<file path="src/rtl/arm_alu_pipe_pkg.sv">
// Shared ARM data-processing definitions.
// Holds the 4-bit opcode encoding used by the ALU and the bit positions of the
// N, Z, C and V flags within the packed NZCV word ({N,Z,C,V}).
package arm_alu_pipe_pkg;

  typedef enum logic [3:0] {
    OpAnd = 4'h0,
    OpEor = 4'h1,
    OpSub = 4'h2,
    OpRsb = 4'h3,
    OpAdd = 4'h4,
    OpAdc = 4'h5,
    OpSbc = 4'h6,
    OpRsc = 4'h7,
    OpTst = 4'h8,
    OpTeq = 4'h9,
    OpCmp = 4'hA,
    OpCmn = 4'hB,
    OpOrr = 4'hC,
    OpMov = 4'hD,
    OpBic = 4'hE,
    OpMvn = 4'hF
  } alu_op_e;

  localparam int unsigned FlagN = 3;
  localparam int unsigned FlagZ = 2;
  localparam int unsigned FlagC = 1;
  localparam int unsigned FlagV = 0;

endpackage

</file>
<file path="src/rtl/arm_alu_pipe_if.sv">
// Operation/result bundle between an ALU client and arm_alu_pipe.
// Request side : in_valid/in_ready handshake, op_sel, op1, op2, shifter_carry, set_flags.
// Flag load    : flag_wr, flag_wdata (external NZCV write).
// Result side  : out_valid/out_ready handshake, alu_out, rd_we, flags (NZCV).
// master = client driving operations, slave = the ALU pipe.
interface arm_alu_pipe_if #(
  parameter int unsigned WIDTH = 32
);

  logic             in_valid;
  logic             in_ready;
  logic [3:0]       op_sel;
  logic [WIDTH-1:0] op1;
  logic [WIDTH-1:0] op2;
  logic             shifter_carry;
  logic             set_flags;
  logic             flag_wr;
  logic [3:0]       flag_wdata;
  logic             out_valid;
  logic             out_ready;
  logic [WIDTH-1:0] alu_out;
  logic             rd_we;
  logic [3:0]       flags;

  modport master (
    output in_valid, op_sel, op1, op2, shifter_carry, set_flags, flag_wr, flag_wdata, out_ready,
    input  in_ready, out_valid, alu_out, rd_we, flags
  );

  modport slave (
    input  in_valid, op_sel, op1, op2, shifter_carry, set_flags, flag_wr, flag_wdata, out_ready,
    output in_ready, out_valid, alu_out, rd_we, flags
  );

endinterface

</file>
<file path="src/rtl/arm_alu_core.sv">
// Combinational ARM data-processing ALU.
// Ports:
//   op_sel        opcode (alu_op_e encoding)
//   op1, op2      Rn operand and shifted operand
//   shifter_carry barrel-shifter carry-out, used as C for logical ops
//   set_flags     S bit; when 0 flags_next equals flags_cur
//   flags_cur     current NZCV; C feeds ADC/SBC/RSC
//   result        WIDTH-bit result (wraps modulo 2^WIDTH)
//   rd_we         0 for compare/test ops
//   flags_next    NZCV value to load if the op is accepted
module arm_alu_core
  import arm_alu_pipe_pkg::*;
#(
  parameter int unsigned WIDTH         = 32,
  parameter bit          SET_C_LOGICAL = 1'b1
) (
  input  logic [3:0]       op_sel,
  input  logic [WIDTH-1:0] op1,
  input  logic [WIDTH-1:0] op2,
  input  logic             shifter_carry,
  input  logic             set_flags,
  input  logic [3:0]       flags_cur,
  output logic [WIDTH-1:0] result,
  output logic             rd_we,
  output logic [3:0]       flags_next
);

  alu_op_e          op;
  logic             is_arith;
  logic [WIDTH-1:0] add_a;
  logic [WIDTH-1:0] add_b;
  logic             add_cin;
  logic [WIDTH-1:0] logic_res;
  logic [WIDTH:0]   sum;

  assign op = alu_op_e'(op_sel);

  // Every arithmetic form is folded onto one adder: a' + b' + cin.
  always_comb begin
    is_arith  = 1'b0;
    add_a     = op1;
    add_b     = op2;
    add_cin   = 1'b0;
    logic_res = '0;
    unique case (op)
      OpAnd, OpTst: logic_res = op1 & op2;
      OpEor, OpTeq: logic_res = op1 ^ op2;
      OpOrr:        logic_res = op1 | op2;
      OpBic:        logic_res = op1 & ~op2;
      OpMov:        logic_res = op2;
      OpMvn:        logic_res = ~op2;
      OpSub, OpCmp: begin is_arith = 1'b1; add_b = ~op2; add_cin = 1'b1; end
      OpRsb: begin
        is_arith = 1'b1; add_a = op2; add_b = ~op1; add_cin = 1'b1;
      end
      OpAdd, OpCmn: is_arith = 1'b1;
      OpAdc:        begin is_arith = 1'b1; add_cin = flags_cur[FlagC]; end
      OpSbc:        begin is_arith = 1'b1; add_b = ~op2; add_cin = flags_cur[FlagC]; end
      OpRsc: begin
        is_arith = 1'b1; add_a = op2; add_b = ~op1; add_cin = flags_cur[FlagC];
      end
    endcase
  end

  assign sum    = {1'b0, add_a} + {1'b0, add_b} + {{WIDTH{1'b0}}, add_cin};
  assign result = is_arith ? sum[WIDTH-1:0] : logic_res;
  assign rd_we  = !(op inside {OpTst, OpTeq, OpCmp, OpCmn});

  always_comb begin
    flags_next = flags_cur;
    if (set_flags) begin
      flags_next[FlagN] = result[WIDTH-1];
      flags_next[FlagZ] = (result == '0);
      if (is_arith) begin
        flags_next[FlagC] = sum[WIDTH];
        // Overflow: adder inputs share a sign that the sum does not.
        flags_next[FlagV] = (add_a[WIDTH-1] == add_b[WIDTH-1]) &&
                            (sum[WIDTH-1] != add_a[WIDTH-1]);
      end else if (SET_C_LOGICAL) begin
        flags_next[FlagC] = shifter_carry;
      end
    end
  end

endmodule

</file>
<file path="src/rtl/arm_alu_pipe.sv">
// Single-stage registered ARM ALU with valid/ready handshake on both sides.
// Ports:
//   clk, reset  clock and synchronous active-high reset
//   bus         arm_alu_pipe_if slave: operation in, result out, NZCV out,
//               external NZCV load (flag_wr/flag_wdata)
// An op accepted in cycle n shows up on alu_out/rd_we with out_valid in
// cycle n+1, and NZCV updates on the same edge so a following ADC/SBC/RSC
// sees the fresh carry.
module arm_alu_pipe
  import arm_alu_pipe_pkg::*;
#(
  parameter int unsigned WIDTH         = 32,
  parameter bit          SET_C_LOGICAL = 1'b1
) (
  input  logic           clk,
  input  logic           reset,
  arm_alu_pipe_if.slave  bus
);

  logic [WIDTH-1:0] alu_out_q, alu_out_d;
  logic             rd_we_q, rd_we_d;
  logic             out_valid_q, out_valid_d;
  logic [3:0]       flags_q, flags_d;

  logic [WIDTH-1:0] core_result;
  logic             core_rd_we;
  logic [3:0]       core_flags;
  logic             in_ready;
  logic             accept;

  arm_alu_core #(
    .WIDTH         (WIDTH),
    .SET_C_LOGICAL (SET_C_LOGICAL)
  ) u_core (
    .op_sel        (bus.op_sel),
    .op1           (bus.op1),
    .op2           (bus.op2),
    .shifter_carry (bus.shifter_carry),
    .set_flags     (bus.set_flags),
    .flags_cur     (flags_q),
    .result        (core_result),
    .rd_we         (core_rd_we),
    .flags_next    (core_flags)
  );

  // Blocking ops during a flag write removes any NZCV write conflict.
  assign in_ready = !reset && !bus.flag_wr && (!out_valid_q || bus.out_ready);
  assign accept   = bus.in_valid && in_ready;

  always_comb begin
    alu_out_d   = alu_out_q;
    rd_we_d     = rd_we_q;
    out_valid_d = out_valid_q;
    flags_d     = flags_q;
    if (accept) begin
      alu_out_d   = core_result;
      rd_we_d     = core_rd_we;
      out_valid_d = 1'b1;
      flags_d     = core_flags;
    end else if (out_valid_q && bus.out_ready) begin
      out_valid_d = 1'b0;
    end
    if (bus.flag_wr) begin
      flags_d = bus.flag_wdata;
    end
  end

  always_ff @(posedge clk) begin
    if (reset) begin
      alu_out_q   <= '0;
      rd_we_q     <= 1'b0;
      out_valid_q <= 1'b0;
      flags_q     <= 4'b0000;
    end else begin
      alu_out_q   <= alu_out_d;
      rd_we_q     <= rd_we_d;
      out_valid_q <= out_valid_d;
      flags_q     <= flags_d;
    end
  end

  assign bus.in_ready  = in_ready;
  assign bus.out_valid = out_valid_q;
  assign bus.alu_out   = alu_out_q;
  assign bus.rd_we     = rd_we_q;
  assign bus.flags     = flags_q;

endmodule

</file>
<file path="src/flat_wrapper.sv">
// flat-port wrapper written by rule: the top's interface ports become plain ports
module arm_alu_pipe_flat import arm_alu_pipe_pkg::*;
#(
  parameter int unsigned WIDTH         = 32,
  parameter bit          SET_C_LOGICAL = 1'b1
)
  (clk, reset, bus_in_valid, bus_op_sel, bus_op1, bus_op2, bus_shifter_carry, bus_set_flags, bus_flag_wr, bus_flag_wdata, bus_out_ready, bus_in_ready, bus_out_valid, bus_alu_out, bus_rd_we, bus_flags);
  arm_alu_pipe_if #(.WIDTH(WIDTH)) bus_i ();
  input  logic clk;
  input  logic reset;
  input wire logic [$bits(bus_i.in_valid)-1:0] bus_in_valid;
  input wire logic [$bits(bus_i.op_sel)-1:0] bus_op_sel;
  input wire logic [$bits(bus_i.op1)-1:0] bus_op1;
  input wire logic [$bits(bus_i.op2)-1:0] bus_op2;
  input wire logic [$bits(bus_i.shifter_carry)-1:0] bus_shifter_carry;
  input wire logic [$bits(bus_i.set_flags)-1:0] bus_set_flags;
  input wire logic [$bits(bus_i.flag_wr)-1:0] bus_flag_wr;
  input wire logic [$bits(bus_i.flag_wdata)-1:0] bus_flag_wdata;
  input wire logic [$bits(bus_i.out_ready)-1:0] bus_out_ready;
  output wire logic [$bits(bus_i.in_ready)-1:0] bus_in_ready;
  output wire logic [$bits(bus_i.out_valid)-1:0] bus_out_valid;
  output wire logic [$bits(bus_i.alu_out)-1:0] bus_alu_out;
  output wire logic [$bits(bus_i.rd_we)-1:0] bus_rd_we;
  output wire logic [$bits(bus_i.flags)-1:0] bus_flags;
  assign bus_i.in_valid = bus_in_valid;
  assign bus_i.op_sel = bus_op_sel;
  assign bus_i.op1 = bus_op1;
  assign bus_i.op2 = bus_op2;
  assign bus_i.shifter_carry = bus_shifter_carry;
  assign bus_i.set_flags = bus_set_flags;
  assign bus_i.flag_wr = bus_flag_wr;
  assign bus_i.flag_wdata = bus_flag_wdata;
  assign bus_i.out_ready = bus_out_ready;
  assign bus_in_ready = bus_i.in_ready;
  assign bus_out_valid = bus_i.out_valid;
  assign bus_alu_out = bus_i.alu_out;
  assign bus_rd_we = bus_i.rd_we;
  assign bus_flags = bus_i.flags;
  arm_alu_pipe #(.WIDTH(WIDTH), .SET_C_LOGICAL(SET_C_LOGICAL)) u_core (.clk(clk), .reset(reset), .bus(bus_i));
endmodule
</file>
<file path="config.mk">
export PLATFORM = asap7
export DESIGN_NAME = arm_alu_pipe_flat
export DESIGN_NICKNAME = d
export VERILOG_FILES = /design/src/rtl/arm_alu_pipe_pkg.sv /design/src/rtl/arm_alu_pipe_if.sv /design/src/rtl/arm_alu_core.sv /design/src/rtl/arm_alu_pipe.sv /design/src/flat_wrapper.sv
export SDC_FILE = /design/constraint.sdc
export NUM_CORES = 1
export LEC_CHECK = 0
export BUFFER_PORTS_ARGS = -buffer_cell BUFx2_ASAP7_75t_R
export CORE_MARGIN = 0.5
export CORE_UTILIZATION = 60
export CORNER = BC
export CTS_CLUSTER_SIZE = 24
export DETAILED_ROUTE_END_ITERATION = 7
export GPL_TIMING_DRIVEN = 0
export PLACE_DENSITY_LB_ADDON = 0.2
export SLEW_MARGIN = 10
export SYNTH_ARGS = -nofsm -noshare
export SYNTH_HDL_FRONTEND = slang
export SYNTH_SLANG_ARGS = --single-unit
</file>
<file path="constraint.sdc">
# times in ps, capacitances in fF
create_clock -name clk -period 1480 [get_ports clk]
set_input_delay 222 -clock clk [delete_from_list [all_inputs] [get_ports clk]]
set_output_delay 222 -clock clk [all_outputs]
set_load 2 [all_outputs]
</file>
# [Word level (Yosys, flattened, before mapping)]
# Cells that the tools add are included.
[classes] shifts=0 bitwise=6 eq_ne=17 n_mul=0 n_addsub=2 div_mod_pow=0 mux=13 reduce_logical=26 n_lt_le_gt_ge=0
[ops] cell="$pmux W32 S6" n=1
[ops] cell="$and A32 B32 Y32" n=2
[ops] cell="$mux W32" n=2
[ops] cell="$not A32 Y32" n=2
[ops] cell="$pmux W32 S2" n=1
[ops] cell="$add A32 B32 Y33" n=1
[ops] cell="$add A33 B1 Y33" n=1
[ops] cell="$eq A4 B4 Y1 const B" n=8
[ops] cell="$logic_not A32 Y1" n=1
[ops] cell="$or A32 B32 Y32" n=1
[ops] cell="$xor A32 B32 Y32" n=1
[ops] cell="$eq A4 B3 Y1 const B" n=4
[ops] cell="$mux W4" n=3
[ops] cell="$reduce_or A3 Y1" n=3
[ops] cell="$eq A4 B2 Y1 const B" n=2
[ops] cell="$reduce_bool A2 Y1" n=4
[ops] cell="$reduce_or A8 Y1" n=1
[ops] cell="$reduce_or A2 Y1" n=3
[ops] cell="$logic_and A1 B1 Y1" n=5
[ops] cell="$mux W1" n=5
[ops] cell="$eq A4 B1 Y1 const B" n=1
[ops] cell="$logic_not A1 Y1" n=4
[ops] cell="$logic_not A4 Y1" n=1
[ops] cell="$reduce_bool A4 Y1" n=1
[ops] cell="6 further kinds" n=6
[word_totals] ramBits=0 rom_bits=0 register_bits=38 latchBits=0 memories=0 out_inout_bits=39 word_cells=69 in_bits=79

# [Depth between registers and ports, before layout]
# Gate-level depths: netlist of run 1.
[depth] depth_word=11 mapped_depth=24 depth_no_buf=17

# [By module]
# From an unflattened synthesis of run 1, not the netlist that was laid out.
[hier_totals] cells_unflattened=1434 area_unflattened_um2=155.117
[modules_own_cells] mod="arm_alu_core" instances=1 seq_area_each_um2=0.000 area_each_um2=129.223 cells_per_inst=1239
[modules_own_cells] mod="arm_alu_pipe" instances=1 seq_area_each_um2=11.081 area_each_um2=25.894 cells_per_inst=195

# [Worst setup path after synthesis of run 1]
# No wires, ideal clock.
[synth_path] kind="in2reg" from="input bus_op_sel[0]" to="register u_core.flags_q[2], in the netlist u_core.bus.flags[2]" arrival_ps=748.2 setup_time_ps=15.0 slack_ps=716.8 n_path_buf=9 path_stages=24 path_cell_list="BUFx3 -> BUFx3 -> BUFx3 -> BUFx2 -> BUFx2 -> BUFx2 -> BUFx2 -> BUFx2 -> BUFx2 -> OA33x2 -> INVx1 -> FAx1 -> INVx1 -> FAx1 -> INVx1 -> AO32x1 -> AO221x1 -> OR4x1 -> NOR2x1 -> AND5x1 -> OA211x2 -> AND5x1 -> AND5x1 -> AO21x2"
[synth_via] elab_chain_len=10 elab_cells_between_ends=35 classes_between="add/sub (2); eq/ne (15); mux (9); reduce/logical (9)"
[synth_rtl] element="start, declared" line_no="flat_wrapper.sv:12" text="input wire logic [$bits(bus_i.op_sel)-1:0] bus_op_sel;"
[synth_rtl] element="$eq A4 B4 Y1 (tied with other cells)" line_no="arm_alu_core.sv:45" text="unique case (op)"
[synth_rtl] element="$reduce_or A3 Y1 (no line) or $reduce_or A2 Y1 (tied branches)"
[synth_rtl] element="$pmux W32 S2 or $mux W32 (tied branches)" line_no="arm_alu_core.sv:45"
[synth_rtl] element="$add A32 B32 Y33" line_no="arm_alu_core.sv:65" text="assign sum = {1'b0, add_a} + {1'b0, add_b} + {{WIDTH{1'b0}}, add_cin};"
[synth_rtl] element="$add A33 B1 Y33" line_no="arm_alu_core.sv:65"
[synth_rtl] element="$mux W32 (*)" line_no="arm_alu_core.sv:66" text="assign result = is_arith ? sum[WIDTH-1:0] : logic_res;"
[synth_rtl] element="$logic_not A32 Y1 (*)" line_no="arm_alu_core.sv:73" text="flags_next[FlagZ] = (result == '0);"
[synth_rtl] element="$mux W4 (*)" line_no="arm_alu_core.sv:71" text="if (set_flags) begin"
[synth_rtl] element="$mux W4 (*)" line_no="arm_alu_pipe.sv:55" text="if (accept) begin"
[synth_rtl] element="$mux W4 (*)" line_no="arm_alu_pipe.sv:63" text="if (bus.flag_wr) begin"
[synth_rtl] element="end signal, assigned" line_no="arm_alu_pipe.sv:78" text="flags_q <= flags_d;"
[synth_rtl] element="end, declared" line_no="arm_alu_pipe.sv:23" text="logic [3:0] flags_q, flags_d;"
# Mark *: on every way between the ends. The rest lies on a longest branch, timed or not. The select of a mux whose other input is x is not followed.
# A chain may end at the register's enable or synchronous reset.

# [Worst setup path in the final report of run 1]
# Ends and elaborated chain as after synthesis.

==> impl_metrics.env, run 1 <==
export IMPL_outcome="finished clean"
export IMPL_num_rows=60
export IMPL_drive_gt1_share_pct=42.9
export IMPL_final_common_cell="BUFx2"
export IMPL_diodes=0
export IMPL_grt_pass1_wl_microns=7490
export IMPL_r2r_end="u_core.bus.flags[2]$_SDFFE_PP0P_"
export IMPL_peakVddDrop_mv=1.28
export IMPL_p_leak_uw=0.109
export IMPL_setup_viol=0
export IMPL_most_common_layout_cells="BUFx2 (214), AO21x1 (134), INVx1 (126)"
export IMPL_die_h_microns=17.3
export IMPL_track_usage_pct=20.0
export IMPL_post_cts_resize_count=0
export IMPL_dpl_hpwl_microns=4070
export IMPL_drt_iter0_drc=565
export IMPL_post_place_cells=1665
export IMPL_hold_path_endpoint="u_core.bus.alu_out[22]$_SDFFE_PP0P_"
export IMPL_finalHoldViolCount=0
export IMPL_p_seq_share_pct=16.4
export IMPL_cts_num_sinks=38
export IMPL_p_int_uw=147
export IMPL_comb_power_share_pct=74.8
export IMPL_period_minus_slack_ps=805
export IMPL_dpl_cell_area_sq_um=169
export IMPL_gr_total_overflow=0
export IMPL_nFillCells=1597
export IMPL_crit_path_end_kind="register"
export IMPL_initial_utilization_pct=60.5
export IMPL_min_path_cells=2
export IMPL_clk_pin_slew_ps=18
export IMPL_period_share_pct=54.4
export IMPL_area_delta_synth_final_pct=6.34
export IMPL_rr_worst_depth=16
export IMPL_p_sw_share_pct=46.5
export IMPL_ioPinCount=118
export IMPL_die_w_microns=17.3
export IMPL_ys_warn_count=1
export IMPL_finalNetCount=1633
export IMPL_layoutNonFillerInstCount=1673
export IMPL_required_ps=1514
export IMPL_slew_headroom_pct=70.5
export IMPL_fmax_ghz=1.24
export IMPL_numCtsBuffers=5
export IMPL_htree_levels=2
export IMPL_syn_area_per_cell_sq_um=0.109
export IMPL_ys_ff_latch=38
export IMPL_yosysSeqAreaShare_pct=6.95
export IMPL_finClkSkew_ps=1.61
export IMPL_rr_startpoint="u_core.bus.flags[1]$_SDFFE_PP0P_"
export IMPL_post_cts_setup_buffers=0
export IMPL_cts_tree="done"
export IMPL_crit_arrival_ps=840
export IMPL_r2r_slack_ps=1074
export IMPL_first_global_vias=13400
export IMPL_switchingPower_uw=128
export IMPL_hold_class="register to register"
export IMPL_core_area_sq_um=263
export IMPL_wl_per_cell_microns=3.14
export IMPL_start_kind="input pin"
export IMPL_ant_nets=0
export IMPL_rsz0062_at_grt="false"
export IMPL_synth_area_sq_um=159
export IMPL_port_buffers=80
export IMPL_path_class="input pin to register"
export IMPL_hold_start="u_core.bus.alu_out[22]$_SDFFE_PP0P_"
export IMPL_grt_start_max_net_pins=13
export IMPL_syn_nets=1546
export IMPL_synth_cell_types=51
export IMPL_syn_inst=1465
export IMPL_p_clk_share_pct=8.8
export IMPL_gp_congestion=0.691
export IMPL_drtPass1Iterations=4
export IMPL_dr_total_vias=16200
export IMPL_clk_path_buf_depth=2
export IMPL_postCtsHoldBufs=0
export IMPL_slew_violations=0
export IMPL_synth_ff_type="DFFHQNx1"
export IMPL_worstSkewPairLatency_ps=42
export IMPL_async_reset_ff_share_pct=0
export IMPL_final_area_sq_um=170
export IMPL_powerDensity_nw_per_um2=1620
export IMPL_cts_root_buf="BUFx4"
export IMPL_tns_ps=0
export IMPL_die_area_sq_um=299
export IMPL_crit_path_max_fanout=10
export IMPL_cap_viol_max_count=0
export IMPL_drc_errors=0
export IMPL_finalWirelength_microns=5250
export IMPL_worst_pin_slew_ps=94.4
export IMPL_via_per_inst=9.65
==> kinds of logic after synthesis <==
kind of cell | share of synthesized area [%]
AOI/OAI and AO/OA | 45.6
xor gates and xnor gates | 7.45
adders and majority gates | 0.997
buffers and inverters | 11.3
DFF | 6.95
and+or+nand+nor | 27.7
==> through the flow <==
| stage | hold WS [ps] | total power (uW) | util [%] | worst slack, ps |
|---|---|---|---|---|
| 2_1_floorplan | 41.8 | 217 | - | 717 |
| 3_3_place_gp | 42.9 | 247 | 64.1 | 643 |
| 3_5_place_dp | 42.8 | 248 | 64.1 | 641 |
| 4_1_cts | 43.3 | 271 | 64.4 | 690 |
| 5_1_grt | 44.2 | 280 | 64.4 | 670 |
| 6_report | 43.1 | 275 | 64.4 | 675 |
==> cells in the mapped netlist, drive strengths merged, types with 38 or more instances <==
library cell / number / area share (%)
AND2: 100 / 5.6
AND3: 68 / 3.7
AO21: 136 / 7.5
AO32: 68 / 5.0
AOI21: 41 / 3.0
BUF: 157 / 7.7
DFFHQN: 38 / 7.0
INV: 128 / 3.5
NAND2: 90 / 5.0
NOR2: 41 / 2.3
OA21: 92 / 5.9
OR3: 62 / 3.4
XNOR2: 63 / 6.3
==> worst max-delay path by stage <==
stage | from | end | slack [ps] | cells past startpoint
floorplan | bus_op_sel[0] | u_core.bus.flags[2]$_SDFFE_PP0P_ | 717 | 24
finish | bus_op_sel[0] | u_core.bus.flags[2]$_SDFFE_PP0P_ | 675 | 24
detailed placement | bus_op_sel[0] | u_core.bus.flags[2]$_SDFFE_PP0P_ | 641 | 24
global route | bus_op_sel[0] | u_core.bus.flags[2]$_SDFFE_PP0P_ | 670 | 24
CTS | bus_op_sel[0] | u_core.bus.flags[2]$_SDFFE_PP0P_ | 690 | 24
global placement | bus_op_sel[0] | u_core.bus.flags[2]$_SDFFE_PP0P_ | 643 | 24
==> per-layer routing <==
| layer | global-route usage [%] | wire length [microns] | vias up |
|---|---|---|---|
| M1 | - | - | 5650 |
| M2 | 45.9 | 1600 | 8348 |
| M3 | 41.0 | 2490 | 1880 |
| M4 | 7.33 | 989 | 255 |
| M5 | 2.75 | 147 | 18 |
| M6 | 0 | 17 | 0 |
| M7 | 0 | 0 | - |
==> power groups by stage <==
| stage | Clock, uW | Sequential, uW | Combinational [uW] |
|---|---|---|---|
| 5_1_grt | 25.1 | 45.3 | 210 |
| 3_5_place_dp | 0 | 46.6 | 202 |
| 4_1_cts | 24.2 | 45.2 | 202 |
| 2_1_floorplan | 0 | 46.4 | 171 |
| 6_report | 24.2 | 45.2 | 206 |
| 3_3_place_gp | 0 | 46.5 | 200 |
==> flip-flops by register name, summed over array words and instances (netlist names) <==
name / cells
u_core.bus.out_valid: 1
u_core.bus.alu_out: 32
u_core.bus.flags: 4
u_core.bus.rd_we: 1
==> worst max-delay path, cell delays in order <==
cell	delay [ps]
BUFx3	16
BUFx3	25
BUFx3	26
BUFx2	31
BUFx2	32
BUFx2	33
BUFx2	34
BUFx2	33
BUFx2	33
OA33x2	35
INVx1	11
FAx1	19
INVx1	14
FAx1	35
INVx1	9
AO32x1	22
AO221x1	30
OR4x1	30
NOR2x1	9
AND5x1	30
OA211x2	21
AND5x1	31
AND5x1	30
AO21x2	15
==> final cells by class <==
cell class	instances	area (sq um)	area share (%)
flip-flops and latches	38	11.1	6.54
plain buffers	157	12.3	7.28
repair buffers	80	5.83	3.44
clock inverters	2	0.146	0.0860
well taps	120	3.50	2.06
inverters	128	5.63	3.32
clock buffers	6	0.627	0.370
multi-input cells	1142	130	76.9
Power figures use the tool's default switching activity.
==> run 2, diff against run 1 <==
--- a/config.mk
+++ b/config.mk
@@ -7,7 +7,7 @@
 export LEC_CHECK = 0
 export BUFFER_PORTS_ARGS = -buffer_cell BUFx2_ASAP7_75t_R
 export CORE_MARGIN = 0.5
-export CORE_UTILIZATION = 60
+export CORE_UTILIZATION = 56
 export CORNER = BC
 export CTS_CLUSTER_SIZE = 24
 export DETAILED_ROUTE_END_ITERATION = 7
==> constraint.sdc (replaced) <==
# times in ps, capacitances in fF
create_clock -name clk -period 690 [get_ports clk]
set_input_delay 103.5 -clock clk [delete_from_list [all_inputs] [get_ports clk]]
set_output_delay 103.5 -clock clk [all_outputs]
set_load 2 [all_outputs]
==> run 2 against run 1 <==
  * Utilization is 4.1 points lower
  * Critical path type unchanged
  * Sequential power is 120% higher
  * Largest cell class unchanged
  * Sequential cell count stayed put
  * Highest routed layer unchanged
==> impl_metrics.env, run 2 (same netlist as run 1, synthesis figures left out) <==
export IMPL_outcome="finished clean"
export IMPL_diodes=0
export IMPL_post_place_ws_ps=-29.7
export IMPL_layout_setup_ws_ps=5.96
export IMPL_crit_path_max_fanout=10
export IMPL_finClkSkew_ps=2.12
export IMPL_drtPass1Iterations=4
export IMPL_period_minus_slack_ps=684
export IMPL_gp_congestion=0.670
export IMPL_worst_pin_slew_ps=87.3
export IMPL_grt_pass1_wl_microns=7590
export IMPL_path_delay_family="buffers and inverters"
export IMPL_powerDensity_nw_per_um2=3450
export IMPL_ant_nets=0
export IMPL_cts_tree="done"
export IMPL_ioPinCount=118
export IMPL_cpPeakStageDelay_ps=35
export IMPL_clk_pin_slew_ps=16
export IMPL_drive_gt1_share_pct=42.8
export IMPL_die_area_sq_um=319
export IMPL_initial_utilization_pct=56.7
export IMPL_final_common_cell="BUFx2"
export IMPL_htree_levels=2
export IMPL_rr_worst_depth=16
export IMPL_core_area_sq_um=281
export IMPL_p_leak_uw=0.109
export IMPL_worstSkewPairLatency_ps=42
export IMPL_dr_total_vias=16000
export IMPL_dpl_hpwl_microns=4120
export IMPL_crit_arrival_ps=718
export IMPL_hold_class="register to register"
export IMPL_crit_top_cell="BUFx2"
export IMPL_path_class="input pin to register"
export IMPL_cts_num_sinks=38
export IMPL_critPathSlowestCell="BUFx2"
export IMPL_finalNetCount=1633
export IMPL_clk_path_buf_depth=2
export IMPL_num_rows=62
export IMPL_die_h_microns=17.9
export IMPL_slew_violations=0
export IMPL_crit_path_end_kind="register"
export IMPL_cts_root_buf="BUFx4"
export IMPL_start_kind="input pin"
export IMPL_use_m2_pct=44.2
export IMPL_die_w_microns=17.9
export IMPL_finalWirelength_microns=5290
export IMPL_finalHoldViolCount=0
export IMPL_gr_total_overflow=0
export IMPL_post_cts_setup_buffers=0
export IMPL_setup_worst_path_start="bus_op_sel[0]"
export IMPL_first_global_vias=13400
export IMPL_postCtsHoldBufs=0
export IMPL_crit_end="u_core.bus.flags[2]$_SDFFE_PP0P_"
export IMPL_most_common_layout_cells="BUFx2 (216), AO21x1 (134), INVx1 (126)"
export IMPL_drt_iter0_drc=470
export IMPL_via_per_inst=9.55
export IMPL_period_share_pct=99.1
export IMPL_wl_per_cell_microns=3.15
export IMPL_rsz0062_at_grt="false"
export IMPL_grt_use_m3_pct=38.7
export IMPL_post_cts_resize_count=0
export IMPL_grt_start_max_net_pins=11
export IMPL_rr_startpoint="u_core.bus.flags[1]$_SDFFE_PP0P_"
export IMPL_tns_ps=0
export IMPL_slew_headroom_pct=72.7
export IMPL_numCtsBuffers=5
export IMPL_port_buffers=80
export IMPL_largest_reg_flops=32
export IMPL_r2r_end="u_core.bus.flags[2]$_SDFFE_PP0P_"
export IMPL_required_ps=724
export IMPL_setup_viol=0
export IMPL_whs_ps=43.4
export IMPL_area_delta_synth_final_pct=6.34
export IMPL_r2r_slack_ps=286
export IMPL_drc_errors=0
export IMPL_m4_usage_pct=6.47
export IMPL_track_usage_pct=19.2
export IMPL_final_area_sq_um=170
export IMPL_fmax_ghz=1.46
export IMPL_post_place_cells=1669
export IMPL_peakVddDrop_mv=1.19
export IMPL_cap_viol_max_count=0
export IMPL_top_usage_layer="M2"
export IMPL_min_path_cells=2
export IMPL_critPathBufInv=12
export IMPL_crit_path_cell_trace="BUFx3 > BUFx3 > BUFx3 > BUFx2 > BUFx2 > BUFx2 > BUFx2 > BUFx2 > BUFx2 > OA33x2 > INVx1 > FAx1 > INVx1 > FAx1 > INVx1 > AO32x1 > AO221x1 > OR4x1 > NOR2x1 > AND5x1 > OA211x2 > AND5x1 > AND5x1 > AO21x2"
export IMPL_layoutNonFillerInstCount=1676
export IMPL_dpl_cell_area_sq_um=169
export IMPL_worst_path_stages=24
## run 2: worst min-delay path by stage
stage / start / to
2_1_floorplan: u_core.bus.alu_out[12]$_SDFFE_PP0P_ / u_core.bus.alu_out[12]$_SDFFE_PP0P_
3_3_place_gp: u_core.bus.alu_out[25]$_SDFFE_PP0P_ / u_core.bus.alu_out[25]$_SDFFE_PP0P_
3_5_place_dp: u_core.bus.alu_out[5]$_SDFFE_PP0P_ / u_core.bus.alu_out[5]$_SDFFE_PP0P_
4_1_cts: u_core.bus.alu_out[5]$_SDFFE_PP0P_ / u_core.bus.alu_out[5]$_SDFFE_PP0P_
5_1_grt: u_core.bus.alu_out[23]$_SDFFE_PP0P_ / u_core.bus.alu_out[23]$_SDFFE_PP0P_
6_report: u_core.bus.alu_out[5]$_SDFFE_PP0P_ / u_core.bus.alu_out[5]$_SDFFE_PP0P_
## run 2: area by class of cell
class / count / area [sq um]
multi-input cells: 1142 / 130
clock buffers: 7 / 0.656
fillers: 1687 / 112
repair buffers: 80 / 5.83
inverters: 128 / 5.63
flip-flops and latches: 38 / 11.1
plain buffers: 157 / 12.3
well taps: 124 / 3.62
## run 2: where the power goes
part	switching (uW)	internal [uW]	total (uW)
Combinational	241	200	441
Sequential	3.64	93.5	97.2
Clock	25.6	21.1	46.7
## run 2: metrics by stage
step	util (%)	total power, uW
3_3_place_gp	60.1	530
6_report	60.3	585
4_1_cts	60.3	577
3_5_place_dp	60.1	533
2_1_floorplan	-	466
5_1_grt	60.3	598
## run 2: tightest hold or removal path, stage by stage, from the launching register on
cell,delay (ps)
DFFHQNx1,37
OR3x1,13
OAI21x1,5
## run 2: layer usage
layer | vias to the layer above | wire [microns]
M3 | 1792 | 2470
M2 | 8344 | 1710
M1 | 5649 | -
M7 | - | 0
M5 | 12 | 158
M4 | 209 | 937
M6 | 0 | 9
==> run 3, diff against run 2 <==
--- a/config.mk
+++ b/config.mk
@@ -11,7 +11,6 @@
 export CORNER = BC
 export CTS_CLUSTER_SIZE = 24
 export DETAILED_ROUTE_END_ITERATION = 7
-export GPL_TIMING_DRIVEN = 0
 export PLACE_DENSITY_LB_ADDON = 0.2
 export SLEW_MARGIN = 10
 export SYNTH_ARGS = -nofsm -noshare
==> run 3 against run 2 <==
  * Register-to-register slack improved by 2 ps
  * Global-route usage decreased by 3.3 points
  * Power decreased by 1.6%
  * Hold slack got worse by 0.23 ps
  * Critical path type unchanged
  * Largest cell class unchanged
==> impl_metrics.env, run 3 (same netlist as run 1, synthesis figures left out) <==
export IMPL_outcome="finished clean"
export IMPL_gp_congestion=0.601
export IMPL_finalWirelength_microns=4420
export IMPL_finalNetCount=1530
export IMPL_ioPinCount=118
export IMPL_crit_arrival_ps=592
export IMPL_final_common_cell="AO21x1"
export IMPL_postCtsHoldBufs=0
export IMPL_tns_ps=0
export IMPL_wl_per_cell_microns=2.81
export IMPL_setup_viol=0
export IMPL_worst_pin_slew_ps=154
export IMPL_nFillCells=1583
export IMPL_cts_num_sinks=38
export IMPL_cap_viol_max_count=0
export IMPL_initial_utilization_pct=56.7
export IMPL_numCtsBuffers=5
export IMPL_cts_tree="done"
export IMPL_rr_startpoint="u_core.bus.flags[1]$_SDFFE_PP0P_"
export IMPL_fmax_ghz=1.79
export IMPL_grt_start_max_net_pins=71
export IMPL_slew_violations=0
export IMPL_drc_errors=0
export IMPL_period_share_pct=80.9
export IMPL_core_area_sq_um=281
export IMPL_die_w_microns=17.9
export IMPL_port_buffers=117
export IMPL_hold_start="u_core.bus.alu_out[5]$_SDFFE_PP0P_"
export IMPL_gr_total_overflow=0
export IMPL_track_usage_pct=15.9
export IMPL_diodes=0
export IMPL_powerDensity_nw_per_um2=3560
export IMPL_layoutNonFillerInstCount=1574
export IMPL_setup_worst_path_start="bus_op_sel[3]"
export IMPL_finalHoldViolCount=0
export IMPL_finClkSkew_ps=2.01
export IMPL_clk_pin_slew_ps=16
export IMPL_dr_total_vias=14900
export IMPL_post_cts_resize_count=0
export IMPL_grt_pass1_wl_microns=6580
export IMPL_post_cts_setup_buffers=0
export IMPL_start_kind="input pin"
export IMPL_drive_gt1_share_pct=38.8
export IMPL_largest_reg_flops=32
export IMPL_utilization_pct=57.5
export IMPL_crit_path_end_kind="register"
export IMPL_worstSkewPairLatency_ps=41
export IMPL_p_leak_uw=0.103
export IMPL_first_global_vias=12400
export IMPL_cts_root_buf="BUFx4"
export IMPL_most_common_layout_cells="AO21x1 (134), INVx1 (126), BUFx2 (118)"
export IMPL_num_rows=62
export IMPL_rsz0062_at_grt="false"
export IMPL_drt_iter0_drc=512
export IMPL_die_area_sq_um=319
export IMPL_path_class="input pin to register"
export IMPL_crit_path_max_fanout=24
export IMPL_hold_class="register to register"
export IMPL_ant_nets=0
export IMPL_slew_headroom_pct=51.8
export IMPL_htree_levels=2
export IMPL_period_minus_slack_ps=558
export IMPL_via_per_inst=9.50
export IMPL_whs_ps=43.1
export IMPL_post_place_cells=1566
export IMPL_drtPass1Iterations=5
export IMPL_clk_path_buf_depth=2
export IMPL_area_delta_synth_final_pct=1.44
export IMPL_dpl_hpwl_microns=3240
export IMPL_peakVddDrop_mv=1.07
export IMPL_required_ps=724
export IMPL_die_h_microns=17.9
-- run 3: changes by cell type in the layout (fill, tap and decap cells not counted) --
cell     previous run  this run
BUFx6f              5         1
BUFx3              14        16
BUFx12f             1         0
BUFx12              0         1
BUFx2             216       118
BUFx4f              3         1
-- run 3: through the flow --
stage	worst slack [ps]	cell area (sq um)	total power, uW
after floorplan	45.3	159	466
after global placement	100	161	511
after detailed placement	96.7	161	513
after CTS	146	162	571
after global routing	127	162	590
final	132	162	576
-- run 3: worst paths after layout --
| path | to | slack [ps] | cells after the start |
|---|---|---|---|
| worst min-delay path | u_core.bus.alu_out[5]$_SDFFE_PP0P_ | 43 | 2 |
| worst max-delay path | u_core.bus.flags[2]$_SDFFE_PP0P_ | 132 | 18 |
| worst min register to register | u_core.bus.alu_out[5]$_SDFFE_PP0P_ | 43 | 2 |
| worst max register to register | u_core.bus.flags[2]$_SDFFE_PP0P_ | 288 | 16 |
-- run 3: critical path, stage by stage --
cell and delay, ps:
BUFx2 33, INVx2 46, AND3x1 64, AND2x2 27, AO21x1 16, FAx1 19
INVx1 13, FAx1 34, INVx1 7, AO32x1 21, AO221x1 29, OR4x1 30
NOR2x1 8, AND5x1 30, OA211x2 20, AND5x1 30, AND5x1 30, AO21x2 15
-- run 3: layer usage --
metal	track usage, %	wire [microns]
M2	40.6	1620
M3	30.6	2060
M5	1.26	40
M7	0	0
M4	4.34	687
M6	0	1
-- run 3: power by group --
| group | total [uW] | switching, uW | internal (uW) |
|---|---|---|---|
| clock network | 59.7 | 27.3 | 32.4 |
| logic | 419 | 229 | 190 |
| registers | 97.1 | 3.73 | 93.4 |
-- run 3: final cells by class --
type | count | area, sq um | area share (%)
Clock buffer | 8 | 0.933 | 0.577
Multi-Input combinational cell | 1142 | 130 | 80.6
Tap cell | 124 | 3.62 | 2.24
Sequential cell | 38 | 11.1 | 6.85
Inverter | 128 | 5.63 | 3.48
Timing Repair Buffer | 134 | 10.1 | 6.23
